--- config.mk ---
export PLATFORM = asap7
export DESIGN_NAME = enigma_rotor_stage
export DESIGN_NICKNAME = d
export VERILOG_FILES = /design/src/rtl/enigma_rotor_stage.sv
export SDC_FILE = /design/constraint.sdc
export NUM_CORES = 1
export LEC_CHECK = 0
export BUFFER_PORTS_ARGS = -buffer_cell BUFx2_ASAP7_75t_R
export CAP_MARGIN = 40
export CORE_ASPECT_RATIO = 1.5
export CORE_MARGIN = 1
export CORE_UTILIZATION = 23
export CORNER = TC
export CTS_CLUSTER_DIAMETER = 20
export DETAILED_ROUTE_END_ITERATION = 10
export GPL_TIMING_DRIVEN = 0
export MAX_ROUTING_LAYER = M5
export PLACE_DENSITY = 0.37
export REMOVE_ABC_BUFFERS = 1
export SLEW_MARGIN = 5
export SYNTH_ARGS = -nofsm -noshare
export SYNTH_HDL_FRONTEND = slang
export SYNTH_HIERARCHICAL = 1
export SYNTH_MINIMUM_KEEP_SIZE = 0
export SYNTH_SLANG_ARGS = --single-unit
--- constraint.sdc ---
# times in ps, capacitances in fF
create_clock -name clk -period 850 [get_ports clk]
set_input_delay 85 -clock clk [delete_from_list [all_inputs] [get_ports clk]]
set_output_delay 85 -clock clk [all_outputs]
set_load 1 [all_outputs]
--- src/rtl/enigma_rotor_stage.sv ---
// One Enigma rotor: registered position/ring, one-hot forward and backward
// substitution with one-cycle latency, and carry / double-step generation.
module enigma_rotor_stage #(
  parameter int ROTOR_SEL   = 0,
  parameter bit DOUBLE_STEP = 1'b0
) (
  input  logic        clk,
  input  logic        reset,
  input  logic        load,
  input  logic [4:0]  load_pos,
  input  logic [4:0]  load_ring,
  input  logic        step_in,
  input  logic        key_step,
  output logic        step_out,
  output logic [4:0]  pos,
  input  logic        fwd_valid,
  input  logic [25:0] fwd_in,
  output logic        fwd_out_valid,
  output logic [25:0] fwd_out,
  input  logic        bwd_valid,
  input  logic [25:0] bwd_in,
  output logic        bwd_out_valid,
  output logic [25:0] bwd_out
);

  // Wiring stored as ASCII: the letter for contact c sits at byte (25 - c).
  localparam logic [207:0] WIRING =
    (ROTOR_SEL == 1) ? "AJDKSIRUXBLHWTMCQGZNPYFVOE" :
    (ROTOR_SEL == 2) ? "BDFHJLCPRTXVZNOYEQIKGWAUMS" :
                       "EKMFLGDQVZNTOWYHXUSPAIBRCJ";
  localparam logic [4:0] NOTCH =
    (ROTOR_SEL == 1) ? 5'd4 : (ROTOR_SEL == 2) ? 5'd21 : 5'd16;

  logic [4:0]  ring;
  logic [4:0]  offset;
  logic        at_notch;
  logic        adv;
  logic [25:0] fwd_sub;
  logic [25:0] bwd_sub;

  function automatic logic [4:0] wire_at(input logic [4:0] c);
    logic [4:0] idx;
    logic [7:0] ch;
    idx = 5'd25 - c;
    ch  = WIRING[{idx, 3'b000} +: 8];
    return 5'(ch - 8'd65);
  endfunction

  function automatic logic [25:0] rotl26(input logic [25:0] v, input logic [4:0] s);
    return 26'(({v, v} << s) >> 6'd26);
  endfunction

  function automatic logic [25:0] rotr26(input logic [25:0] v, input logic [4:0] s);
    return 26'({v, v} >> s);
  endfunction

  function automatic logic [25:0] permute(input logic [25:0] v, input logic inverse);
    logic [25:0] r;
    logic [4:0]  c;
    logic [4:0]  w;
    r = 26'd0;
    for (int i = 0; i < 26; i++) begin
      c = 5'(i);
      w = wire_at(c);
      if (inverse) r[c] = v[w];
      else         r[w] = v[c];
    end
    return r;
  endfunction

  // Rotate into the wiring frame, substitute, rotate back; malformed input gives zero.
  function automatic logic [25:0] substitute(input logic [25:0] v, input logic [4:0] s,
                                             input logic inverse);
    if (!$onehot(v)) return 26'd0;
    return rotr26(permute(rotl26(v, s), inverse), s);
  endfunction

  assign offset   = (pos >= ring) ? 5'(pos - ring) : 5'(pos + 5'd26 - ring);
  assign at_notch = (pos == NOTCH);
  assign adv      = step_in | (DOUBLE_STEP & key_step & at_notch);
  assign fwd_sub  = substitute(fwd_in, offset, 1'b0);
  assign bwd_sub  = substitute(bwd_in, offset, 1'b1);

  // Rotor state, carry pulse and both registered substitution paths.
  always_ff @(posedge clk) begin
    if (reset) begin
      pos           <= 5'd0;
      ring          <= 5'd0;
      step_out      <= 1'b0;
      fwd_out_valid <= 1'b0;
      fwd_out       <= 26'd0;
      bwd_out_valid <= 1'b0;
      bwd_out       <= 26'd0;
    end else begin
      fwd_out_valid <= fwd_valid;
      bwd_out_valid <= bwd_valid;
      if (fwd_valid) fwd_out <= fwd_sub;
      if (bwd_valid) bwd_out <= bwd_sub;
      if (load) begin
        pos      <= load_pos;
        ring     <= load_ring;
        step_out <= 1'b0;
      end else if (adv) begin
        pos      <= (pos == 5'd25) ? 5'd0 : 5'(pos + 5'd1);
        step_out <= at_notch;
      end else begin
        step_out <= 1'b0;
      end
    end
  end

  enigma_rotor_stage_chk #(.ROTOR_SEL(ROTOR_SEL)) u_chk (.clk(clk));

endmodule

// Configuration checker: only rotors I..III exist.
module enigma_rotor_stage_chk #(
  parameter int ROTOR_SEL = 0
) (
  input logic clk
);
  localparam bit SEL_OK = (ROTOR_SEL >= 0) && (ROTOR_SEL <= 2);

  a_rotor_sel: assert property (@(posedge clk) SEL_OK);
endmodule

======== After elaboration in Yosys (flattened, before gate mapping) ========
Cells that the tools add are included.
operators by class
  order comparisons ....................... 1
  equal/unequal tests ..................... 4
  divide/modulo/power cells ............... 0
  shifts and indexed selects .............. 4
  reductions and logical operators ........ 2
  $add $sub $neg .......................... 54
  multiplexer cells ....................... 6
  bitwise gates (word level) .............. 1
  $mul .................................... 0
operators with widths
  operator             count
  $shl 52x5->52        2
  $shr 52x5->26        2
  $add 1x1->2          26
  $mux 26              2
  $add 2x2->3          12
  $add 3x3->4          6
  $mux 5               4
  $add 4x2->5          2
  $add 4x4->5          2
  $add 5x5->5          2
  $eq 5x1->1 const B   2
  $eq 5x5->1 const B   2
  $sub 5x5->5          2
  $add 5x1->5 const B  1
  $add 5x5->5 const B  1
  $ge 5x5->1           1
  $reduce_or 3->1      1
  $reduce_bool 2->1    1
  $not 1->1            1
storage, ports and cells
  input bits .............................. 69
  bits in read-only memories .............. 0
  bits in writable memories ............... 0
  flip-flop bits (word level) ............. 65
  word-level logic and storage cells ...... 79
  output and inout port bits .............. 60
  bits in latches ......................... 0
  memories ................................ 0

======== Longest topological paths before layout ========
Gate-level depths: netlist of run 1.
  word-level depth ........................ 7
  mapped depth ............................ 20
  depth with buffers taken out ............ 18

======== Worst setup path after synthesis of run 1 ========
OpenSTA, ideal clock, no wires.
  path type ............................... input to register
  start point ............................. input bwd_in[13]
  end point ............................... register bwd_out[1]
  library setup time ...................... 20.4 ps
  required time ........................... 829.6 ps
  slack ................................... 152.7 ps
  stages .................................. 16
  buffers on the path ..................... 1
  data arrival time ....................... 676.9 ps
  cell sequence ........................... INVx1 -> FAx1 -> FAx1 -> FAx1 -> INVx1 -> FAx1 -> FAx1 -> XNOR2x2 -> AO21x1 -> AOI21x1 -> OR4x1 -> NOR2x1 -> AND2x2 -> BUFx2 -> AND3x1 -> AO221x1
on the way
  cells in the longest elaborated chain, start to end .. 7
  elaborated cells on any way between the ends .. 9
  classes of those cells .................. add/sub: 5; eq/ne: 1; shift: 2; mux: 1
RTL lines
  item                               line  source
  from (decl)                        21    input logic [25:0] bwd_in,
  $add 1x1->2 (not written as such)  74    if (!$onehot(v)) return 26'd0;
  $add 2x2->3 (not written as such)  74
  $add 3x3->4 (not written as such)  74
  $add 4x4->5 (not written as such)  74
  $add 5x5->5 (not written as such)  74
  $eq 5x1->1                         74
  $mux 26 *                          75    return rotr26(permute(rotl26(v, s), inverse), s);
  to (signal assigned)               98    if (bwd_valid) bwd_out <= bwd_sub;
  to (decl)                          23    output logic [25:0] bwd_out
Mark *: on every way between the ends. The rest lies on a longest branch, timed or not.
A chain may end at the register's enable or synchronous reset.

======== Worst setup path in the final report of run 1 ========
  start point ............................. register pos[1]
  end point ............................... register bwd_out[14]
on the way
  cells in the longest elaborated chain, start to end .. 6
  elaborated cells on any way between the ends .. 8
  classes of those cells .................. add/sub: 3; order compare: 1; shift: 2; mux: 2
RTL lines
  item                    line  source
  from (decl)             15    output logic [4:0] pos,
  from (signal assigned)  100   pos <= load_pos;
  from (signal assigned)  104   pos <= (pos == 5'd25) ? 5'd0 : 5'(pos + 5'd1);
  $add 5x5->5             78    assign offset = (pos >= ring) ? 5'(pos - ring) : 5'(pos + 5'd26 - ring);
  $sub 5x5->5             78
  $mux 5 *                78
  $shl 52x5->52           50    return 26'(({v, v} << s) >> 6'd26);
  $shr 52x5->26 *         54    return 26'({v, v} >> s);
  $mux 26 *               75
Marked as above.

==> run metrics, run 1 <==
status=finished, final reports clean; Area contributors post-synth=DFFHQNx1 9.5%, OA21x2 8.9%, OR3x1 8.1%; Worst EP arrival=between 800 and 900 ps; drt pass-1 iters=4; io pins=129; syn avg cell area=0.110 um2; switching pwr=809 uW; leak pwr=around 0.19 uW; gr ovfl total=0; Switching Fraction=50.3%; Root Driver=BUFx8; relative slew slack=26.4%; Peak Freq=approximately 1200 MHz; fin nets=around 1900; final hold vios=0; crit path launch type=register; Longest Clk Path Bufs=2; worst r2r src=pos[1]$_SDFFE_PP0P_; n_diodes=0; vias in the first global route=16941; wire length on M4=between 400 and 500 um; Int Power=798 uW; row count=133; ys flop type=DFFHQNx1; Die Wd=26.0 um; number of buffers created by CTS=9; CTS tree=done; Maximum Capacitance Violations=0; first-pass GRT wire length=11200 um; Antenna Violating Nets Remaining=0; max-slew violations=0; hold wc startpoint=load; DR WL M3=approximately 4300 um; initial core utilization=23.1%; reg-to-reg endpoint=bwd_out[14]$_SDFFE_PP0P_; Crit Path Class=reg -> reg; post-synth top area share=about a tenth; share of the clock period used by the worst path=a little over nine tenths; largest net degree at the start of global routing=between 50 and 60; Reg2Reg Depth=20; worst-margin pin slew=235 ps; Tmin final=824 ps; Hold Crit Class=in -> reg; clock power share=8.7%; Wirelength per Cell=around 3.8 um; full die area=approximately 990 um2; RSZ-0062 raised after global routing=no; Post-CTS Hold Buffers=0; commonest cells after routing, fill and taps aside=184 x OR3x1, 174 x OA21x2, 132 x INVx1; vias per inst=9.30; All-Layer GR Usage=about an eighth; Synth Warn #=32; DP Area=between 200 and 250 um2; Seq/Total Area, Yosys=9.53%; wire length on M2=2990 um; Mapped Area=199 um2; 1st-iter DRT viols=676; height of the chip=38.0 um; Reg power frac=5.9%; total core area=approximately 860 um2; layout cell share with drive strength beyond 1=around 42%; flop2flop setup slack=26 ps; Synth Register Bits=65; synth unique cells=42; # DRC=0; H-tree Lvls=3; Clock Latency Late Sink=65 ps; P per Cell Area=around 7400 nW/um2; setup TNS=0 ps; Vias=19476; number of port buffers=127; Fin Clk Skew=8.32 ps; Setup Viol. Count Final=0; Min-Delay Endpoint=pos[4]$_SDFFE_PP0P_; most common cell after layout, fill and taps aside=OR3x1; Max FO, Critical Path=27; post-route cell area=between 200 and 250 um2; Async SR Flop Fraction=0%; Synth Instances=1802; Crit path required time=907 ps; clock sinks=65; Crit. End Element=register; Area growth syn-to-layout=9.26%; final WL=7990 um; Logic pwr share=85.3%; HPWL Detailed=6090 um; peak supply drop=0.00150 V; clk slew on worst S/H paths=about 14 ps; Yosys top cell by area=DFFHQNx1; WHS Path Cells=2; Final GP Congestion=0.682; Layout fillers=4036
## layout make-up
cell class                      count  area, um2  area share (%)
Sequential cell                    65       19.0            8.73
Clock buffer                       11       3.62            1.66
Timing Repair Buffer              189       19.4            8.92
Multi-Input combinational cell   1426        161            74.2
Tap cell                          266       7.76            3.57
Inverter                          134       5.98            2.75
Clock inverter                      4      0.365           0.168
## cell usage after synthesis (all sizes together) (45+ instances only)
| library cell | instances |
|---|---|
| AO221 | 69 |
| AND2 | 132 |
| AO32 | 57 |
| AND4 | 48 |
| OR3 | 185 |
| NAND2 | 93 |
| AND3 | 52 |
| OR2 | 45 |
| DFFHQN | 65 |
| BUF | 182 |
| OA21 | 174 |
| INV | 134 |
| AO21 | 80 |
| OA211 | 74 |
| OR4 | 48 |
## power by group through the flow
| stage | sequential (uW) | combinational [uW] | clock [uW] |
|---|---|---|---|
| 6_report | 95.5 | 1370 | 140 |
| 5_1_grt | 95.4 | 1410 | 146 |
| 4_1_cts | 95.5 | 1350 | 142 |
| 3_5_place_dp | 97.9 | 1340 | 0 |
| 3_3_place_gp | 97.9 | 1310 | 0 |
| 2_1_floorplan | 97.6 | 1070 | 0 |
## worst max-delay path: stages (launching register included)
cell and delay, ps:
DFFHQNx1 86, FAx1 58, BUFx3 27, BUFx3 22
BUFx3 26, BUFx3 25, BUFx3 25, BUFx3 35
INVx8 22, OR4x2 63, BUFx6f 30, BUFx10 30
OA211x2 45, OA21x2 26, OR4x1 54, AND2x2 32
OA33x2 39, OA211x2 46, AO222x2 47, AO32x1 32
AO21x1 22
## per-stage QoR
| step | instances | setup WS (ps) | total power, uW | hold WS [ps] | util [%] |
|---|---|---|---|---|---|
| finish | 2095 | 26.4 | 1610 | 45.5 | 25.2 |
| global route | 2095 | 4.53 | 1650 | 44.4 | 25.2 |
| CTS | 2090 | 0.530 | 1590 | 40.6 | 25.2 |
| detailed placement | 2058 | -99.9 | 1440 | 67.0 | 24.5 |
| global placement | 2013 | -1510 | 1410 | 67.8 | 23.5 |
| floorplan | 1620 | -983 | 1160 | 62.5 | - |
## flip-flops by register name, summed over array words and instances, names as in the netlist
| signal | flops |
|---|---|
| pos | 5 |
| fwd_out | 26 |
| ring | 5 |
| bwd_out_valid | 1 |
| bwd_out | 26 |
| fwd_out_valid | 1 |
| step_out | 1 |
## how the worst max path moves through the flow
stage / startpoint / end / slack [ps] / cells after the start
4_1_cts: ring[0]$_SDFFE_PP0P_ / bwd_out[14]$_SDFFE_PP0P_ / 0.5 / 22
2_1_floorplan: pos[0]$_SDFFE_PP0P_ / fwd_out[4]$_SDFFE_PP0P_ / -983 / 14
3_5_place_dp: pos[0]$_SDFFE_PP0P_ / fwd_out[7]$_SDFFE_PP0P_ / -100 / 22
5_1_grt: pos[1]$_SDFFE_PP0P_ / fwd_out[7]$_SDFFE_PP0P_ / 5 / 17
6_report: pos[1]$_SDFFE_PP0P_ / bwd_out[14]$_SDFFE_PP0P_ / 26 / 20
3_3_place_gp: pos[0]$_SDFFE_PP0P_ / fwd_out[11]$_SDFFE_PP0P_ / -1510 / 14
## cells by family (layout without fill, tap and decap cells)
family,after synthesis,in the layout,synth area share (%)
compound gates,713,718,45.8
xor+xnor,15,15,1.21
fa+ha+maj,33,33,3.39
buf+inv,316,338,9.95
flops,65,65,9.53
simple gates,660,660,30.1
## layer usage
metal	track usage (%)	vias up	part of all wire, %
M1	-	6928	-
M2	20.0	11225	37
M3	21.7	1177	54
M4	1.01	146	5.6
M5	1.94	0	2.8
M6	-	0	0
M7	-	-	0
## timing repair
item	CTS	global route
setup buffers	12	6
endpoints found under the setup margin	52	52
gates resized for setup	12	4
hold endpoints to repair	0	0
cloned	5	0
pin swaps	4	3
Power figures use the tool's default switching activity.
==> run 2, diff against run 1 <==
--- a/config.mk
+++ b/config.mk
@@ -19,3 +19,3 @@
 export REMOVE_ABC_BUFFERS = 1
-export SLEW_MARGIN = 5
+export SLEW_MARGIN = 20
 export SYNTH_ARGS = -nofsm -noshare
==> constraint.sdc (replaced) <==
# times in ps, capacitances in fF
create_clock -name clk -period 850 [get_ports clk]
set_input_delay 170 -clock clk [delete_from_list [all_inputs] [get_ports clk]]
set_output_delay 170 -clock clk [all_outputs]
set_load 1 [all_outputs]
==> run 2 against run 1 <==
  * Setup slack got worse by 15 ps
  * Flip-flop and latch count unchanged
  * Fmax decreased by 1.8%
  * Largest power group unchanged
  * Highest routed layer unchanged
==> run metrics, run 2 (synthesis gave the netlist of run 1 again) <==
status=finished, final reports clean; Crit Path Class=reg -> reg; Cells after DPL=2073 (+0.73%); io pins=129 (unchanged); DR WL M3=4170 um (-3.6%); Layout fillers=4027 (-0.22%); worst-margin pin slew=259 ps (+23.9 ps); Post-CTS Hold Buffers=0 (unchanged); peak supply drop=0.00172 V (+15%); height of the chip=38.0 um (unchanged); Setup Viol. Count Final=0 (unchanged); Area growth syn-to-layout=9.52%; CP peak stage delay=86 ps (about the same); total power=1610 uW (about the same); leak pwr=0.186 uW (+0.63%); total core area=861 um2 (unchanged); Maximum Capacitance Violations=0 (unchanged); WHS Path Cells=2 (unchanged); HPWL Detailed=6100 um (+0.21%); gr ovfl total=0 (unchanged); max-slew violations=0 (unchanged); relative slew slack=19.0% (-7.5 points); Clock Latency Late Sink=64 ps (about the same); hold_ws=66.5 ps (+20.9 ps); full die area=989 um2 (unchanged); largest net degree at the start of global routing=56 (+9.8%); final hold vios=0 (unchanged); # DRC=0 (unchanged); most common cell after layout, fill and taps aside=OR3x1; 1st-iter DRT viols=644 (-4.7%); All-Layer GR Usage=11.7% (-0.50 points); Root Driver=BUFx8; Tmin final=838 ps (+14.8 ps); Antenna Violating Nets Remaining=0 (unchanged); final cell count without fillers=2099 (+0.19%); final setup margin=11.6 ps (-14.8 ps); DR top layer=M5; first-pass GRT wire length=10800 um (-3.5%); vias per inst=9.08 (-2.3%); P per Cell Area=7380 nW/um2 (-0.19%); Peak Freq=1190 MHz (-1.8%); clk slew on worst S/H paths=14 ps (about the same); Wirelength per Cell=3.67 um (-3.8%); final WL=7700 um (-3.6%); Final GP Congestion=0.682 (unchanged); clock sinks=65 (unchanged); RSZ-0062 raised after global routing=no; layout cell share with drive strength beyond 1=42.5% (+0.24 points); crit path launch type=register; vias in the first global route=16709 (-1.4%); sequence of cells on the critical path=FAx1 -> BUFx3 -> BUFx3 -> BUFx2 -> BUFx2 -> BUFx2 -> BUFx4f -> INVx8 -> OR4x2 -> BUFx6f -> BUFx6f -> BUFx6f -> OA211x2 -> OA21x2 -> OR4x1 -> AND2x2 -> OA33x2 -> OA211x2 -> OA22x2 -> OA211x2 -> AO221x1; Worst path slowest cell=DFFHQNx1; CTS tree=done; share of the clock period used by the worst path=98.6% (+1.7 points); Die Wd=26.0 um (unchanged); setup TNS=0 ps (unchanged); Crit. End Element=register; Fin Clk Skew=7.05 ps (-1.27 ps); wire length on M4=418 um (-6.5%); Longest Clk Path Bufs=2 (unchanged); wire length on M2=2900 um (-2.7%); row count=133 (unchanged); Reg2Reg Depth=21 (+5.0%); Max FO, Critical Path=27 (unchanged); Crit path required time=905 ps (-2 ps); number of port buffers=127 (unchanged); drt pass-1 iters=5 (+1); commonest cells after routing, fill and taps aside=184 x OR3x1, 174 x OA21x2, 132 x INVx1, 132 x BUFx2, 129 x AND2x2; H-tree Lvls=3 (unchanged); Hold Crit Class=reg -> reg; initial core utilization=23.1% (unchanged); fin nets=1931 (+0.21%); n_diodes=0 (unchanged); Worst EP arrival=893 ps (+13 ps); Vias=19060 (-2.1%); Largest regs=bwd_out: 26 flops, fwd_out: 26 flops; number of buffers created by CTS=9 (unchanged); Post-Place Setup Slack=-148 ps (-47.9 ps)
## run 2: final timing paths
kind / start / end / slack (ps)
setup / recovery: pos[1]$_SDFFE_PP0P_ / bwd_out[12]$_SDFFE_PP0P_ / 12
hold / removal: fwd_out[23]$_SDFFE_PP0P_ / fwd_out[23]$_SDFFE_PP0P_ / 66
setup reg to reg: pos[1]$_SDFFE_PP0P_ / bwd_out[12]$_SDFFE_PP0P_ / 12
hold reg to reg: fwd_out[23]$_SDFFE_PP0P_ / fwd_out[23]$_SDFFE_PP0P_ / 66
## run 2: final cells by class
class / count / area [um2] / area share (%)
clock buffer: 11 / 3.62 / 1.66
clock inverter: 4 / 0.365 / 0.167
inverter: 134 / 5.98 / 2.74
multi-input combinational: 1423 / 161 / 73.8
sequential: 65 / 19.0 / 8.71
tap: 266 / 7.76 / 3.56
timing repair buffer: 196 / 20.3 / 9.33
## run 2: worst max-delay path: cells and delay by family, from the launching register on
kind | cells | cell delay, ps
buffers and inverters | 10 | 265
AO/OA/AOI/OAI | 7 | 260
AND/OR/NAND/NOR | 3 | 131
flip-flops | 1 | 86
adder cells (fa/ha/maj) | 1 | 60
## run 2: power by group
part | leakage (uW) | total, uW | switching [uW] | internal, uW
registers | 0.0144 | 95.3 | 2.01 | 93.3
logic | 0.166 | 1370 | 756 | 616
clock network | 0.00620 | 140 | 45.8 | 94.0
total | 0.186 | 1610 | 804 | 803
## run 2: timing repair
action | CTS | global route
endpoints found under the hold margin | 0 | 0
pin swaps | 3 | 6
setup buffers | 9 | 0
resized for setup | 12 | 6
endpoints found under the setup margin | 52 | 47
cloned | 1 | 1
## run 2: per-stage QoR
step | utilization, % | instance area (um2)
floorplan | - | 185
global route | 25.3 | 218
global placement | 23.5 | 202
CTS | 25.2 | 217
detailed placement | 24.6 | 212
finish | 25.3 | 218
## run 2: layer usage
layer  global-route usage, %  vias up
M4                      1.11      131
M1                         -     6925
M5                      1.96        0
M7                         -        -
M2                      19.1    10969
M3                      20.6     1035
M6                         -        0
==> run 3, diff against run 2 <==
Settings changed: CELL_PAD_IN_SITES_DETAIL_PLACEMENT from default to 1, CELL_PAD_IN_SITES_GLOBAL_PLACEMENT from default to 1, CTS_CLUSTER_SIZE from default to 14, PLACE_DENSITY 0.37 to 0.45.
==> run 3 against run 2 <==
  * Largest power group unchanged
  * Sequential share of layout area about the same
  * Highest routed layer unchanged
  * Via count increased by 0.67%
  * Fmax increased by 2.1%
  * Largest cell class unchanged
  * Global-route usage increased by 0.64 points
==> run metrics, run 3 (synthesis gave the netlist of run 1 again) <==
area of the multi-input gates=161 um2 (about the same); n_diodes=0 (unchanged); hold_ws=65.8 ps (-0.692 ps); Final GP Congestion=0.637 (-6.5%); Hold Crit Class=reg -> reg; wire length on M2=2980 um (+2.5%); Vias=19187 (+0.67%); Clock Latency Late Sink=61 ps (-3 ps); final WL=8020 um (+4.1%); Longest Clk Path Bufs=2 (unchanged); Final Util=25.2% (-0.095 points); sequence of cells on the critical path=INVx1 -> NOR2x1 -> FAx1 -> BUFx2 -> BUFx3 -> INVx3 -> BUFx16f -> OR4x2 -> BUFx6f -> BUFx6f -> BUFx6f -> OA211x2 -> OA21x2 -> OR4x1 -> AO32x1 -> AO221x1 -> AO221x1 -> AO222x2 -> AO22x1 -> AO21x1; post-route cell area=217 um2 (-0.37%); DP Area=212 um2 (about the same); peak supply drop=0.00240 V (+39%); height of the chip=38.0 um (unchanged); Setup Viol. Count Final=0 (unchanged); first-pass GRT wire length=11300 um (+4.3%); Max FO, Critical Path=30 (+11%); number of buffers created by CTS=9 (unchanged); Maximum Capacitance Violations=0 (unchanged); clk slew on worst S/H paths=20 ps (+7 ps); initial core utilization=23.1% (unchanged); Die Wd=26.0 um (unchanged); H-tree Lvls=3 (unchanged); HPWL Detailed=6300 um (+3.2%); largest net degree at the start of global routing=51 (-8.9%); Worst EP arrival=876 ps (-17 ps); share of the clock period used by the worst path=96.6% (-2.1 points); max-slew violations=0 (unchanged); DR WL M3=4420 um (+6.0%); row count=133 (unchanged); Area growth syn-to-layout=9.11%; relative slew slack=31.5% (+13 points); Crit Path Class=reg -> reg; total core area=861 um2 (unchanged); Tmin final=821 ps (-17.6 ps); Fin Clk Skew=4.34 ps (-2.71 ps); most common cell after layout, fill and taps aside=OR3x1; Largest regs=bwd_out: 26 flops, fwd_out: 26 flops; sequential cell area=19.0 um2 (unchanged); Root Driver=BUFx8; wire length on M4=435 um (+4.1%); Worst path slowest cell=DFFHQNx2; 1st-iter DRT viols=569 (-12%); CP peak stage delay=71 ps (-15 ps); io pins=129 (unchanged); full die area=989 um2 (unchanged); gr ovfl total=0 (unchanged); leak pwr=0.184 uW (-1.1%); P per Cell Area=7310 nW/um2 (-0.96%); fin nets=1937 (+0.31%); Crit path required time=906 ps (about the same); Worst path top cell family by delay=compound AO/OA/AOI/OAI gates; final hold vios=0 (unchanged); layout cell share with drive strength beyond 1=42.7% (+0.22 points); worst-margin pin slew=219 ps (-40.2 ps); crit path launch type=register; WHS Path Cells=2 (unchanged); number of port buffers=127 (unchanged); RSZ-0062 raised after global routing=no; Layout fillers=4586 (+14%); CTS tree=done; CP bufs+invs=8 (-2); # DRC=0 (unchanged); clock sinks=65 (unchanged); Crit. End Element=register; Antenna Violating Nets Remaining=0 (unchanged); commonest cells after routing, fill and taps aside=185 x OR3x1, 174 x OA21x2, 134 x BUFx2; Peak Freq=1220 MHz (+2.1%); All-Layer GR Usage=12.3% (+0.64 points); Wirelength per Cell=3.81 um (+3.8%); drt pass-1 iters=6 (+1); vias per inst=9.11 (+0.33%); number of cells on the critical path=20 (-4.8%); vias in the first global route=17186 (+2.9%); status=finished, final reports clean; Reg2Reg Depth=20 (-4.8%); Top cell by count, worst path=BUFx6f
[run 3: worst paths after layout]
kind                            start  slack [ps]                        to
max               pos[0]$_SDFFE_PP0P_          29  fwd_out[23]$_SDFFE_PP0P_
min          bwd_out[23]$_SDFFE_PP0P_          66  bwd_out[23]$_SDFFE_PP0P_
max reg2reg       pos[0]$_SDFFE_PP0P_          29  fwd_out[23]$_SDFFE_PP0P_
min reg2reg  bwd_out[23]$_SDFFE_PP0P_          66  bwd_out[23]$_SDFFE_PP0P_
[run 3: repair_timing]
item | 4_1_cts | 5_1_grt
setup endpoints to repair | 52 | 48
pin swaps | 2 | 2
endpoints found under the hold margin | 0 | 0
gates resized for setup | 5 | 9
setup buffers | 0 | 14
hold buffers | 0 | 0
cloned | 3 | 0
[run 3: worst min-delay path, delay by kind of cell (launching register included)]
kind	cells	cell delay (ps)
AND/OR/NAND/NOR	1	20
flip-flops	1	52
AO/OA/AOI/OAI	1	8
[run 3: stage by stage]
| stage | total power, uW | std cells | TNS, ps | setup slack, ps |
|---|---|---|---|---|
| after floorplan | 1160 | 1620 | -49201 | -983 |
| after global placement | 1410 | 2013 | -77360 | -1530 |
| after detailed placement | 1450 | 2073 | -2349 | -57.3 |
| after CTS | 1570 | 2092 | 0 | 0.219 |
| after global routing | 1640 | 2106 | 0 | 4.41 |
| final | 1590 | 2106 | 0 | 29.2 |
[run 3: cell type report]
| cell class | count | share of cell area [%] |
|---|---|---|
| timing repair buffer | 201 | 9.33 |
| clock inverter | 3 | 0.114 |
| inverter | 134 | 2.72 |
| multi-input combinational | 1424 | 74.1 |
| clock buffer | 13 | 1.38 |
| tap | 266 | 3.57 |
| sequential | 65 | 8.74 |
[run 3: metal layers]
layer / vias up / GRT usage, % / share of wire, %
M6: 0 / - / 0
M7: - / - / 0
M2: 11136 / 19.4 / 37
M5: 0 / 1.78 / 2.2
M1: 6941 / - / -
M3: 980 / 22.1 / 55
M4: 130 / 1.84 / 5.4
[run 3: power by group]
group	switching, uW	internal, uW
Combinational	761	612
Sequential	2.22	92.4
Clock	43.3	74.8
Total	807	779
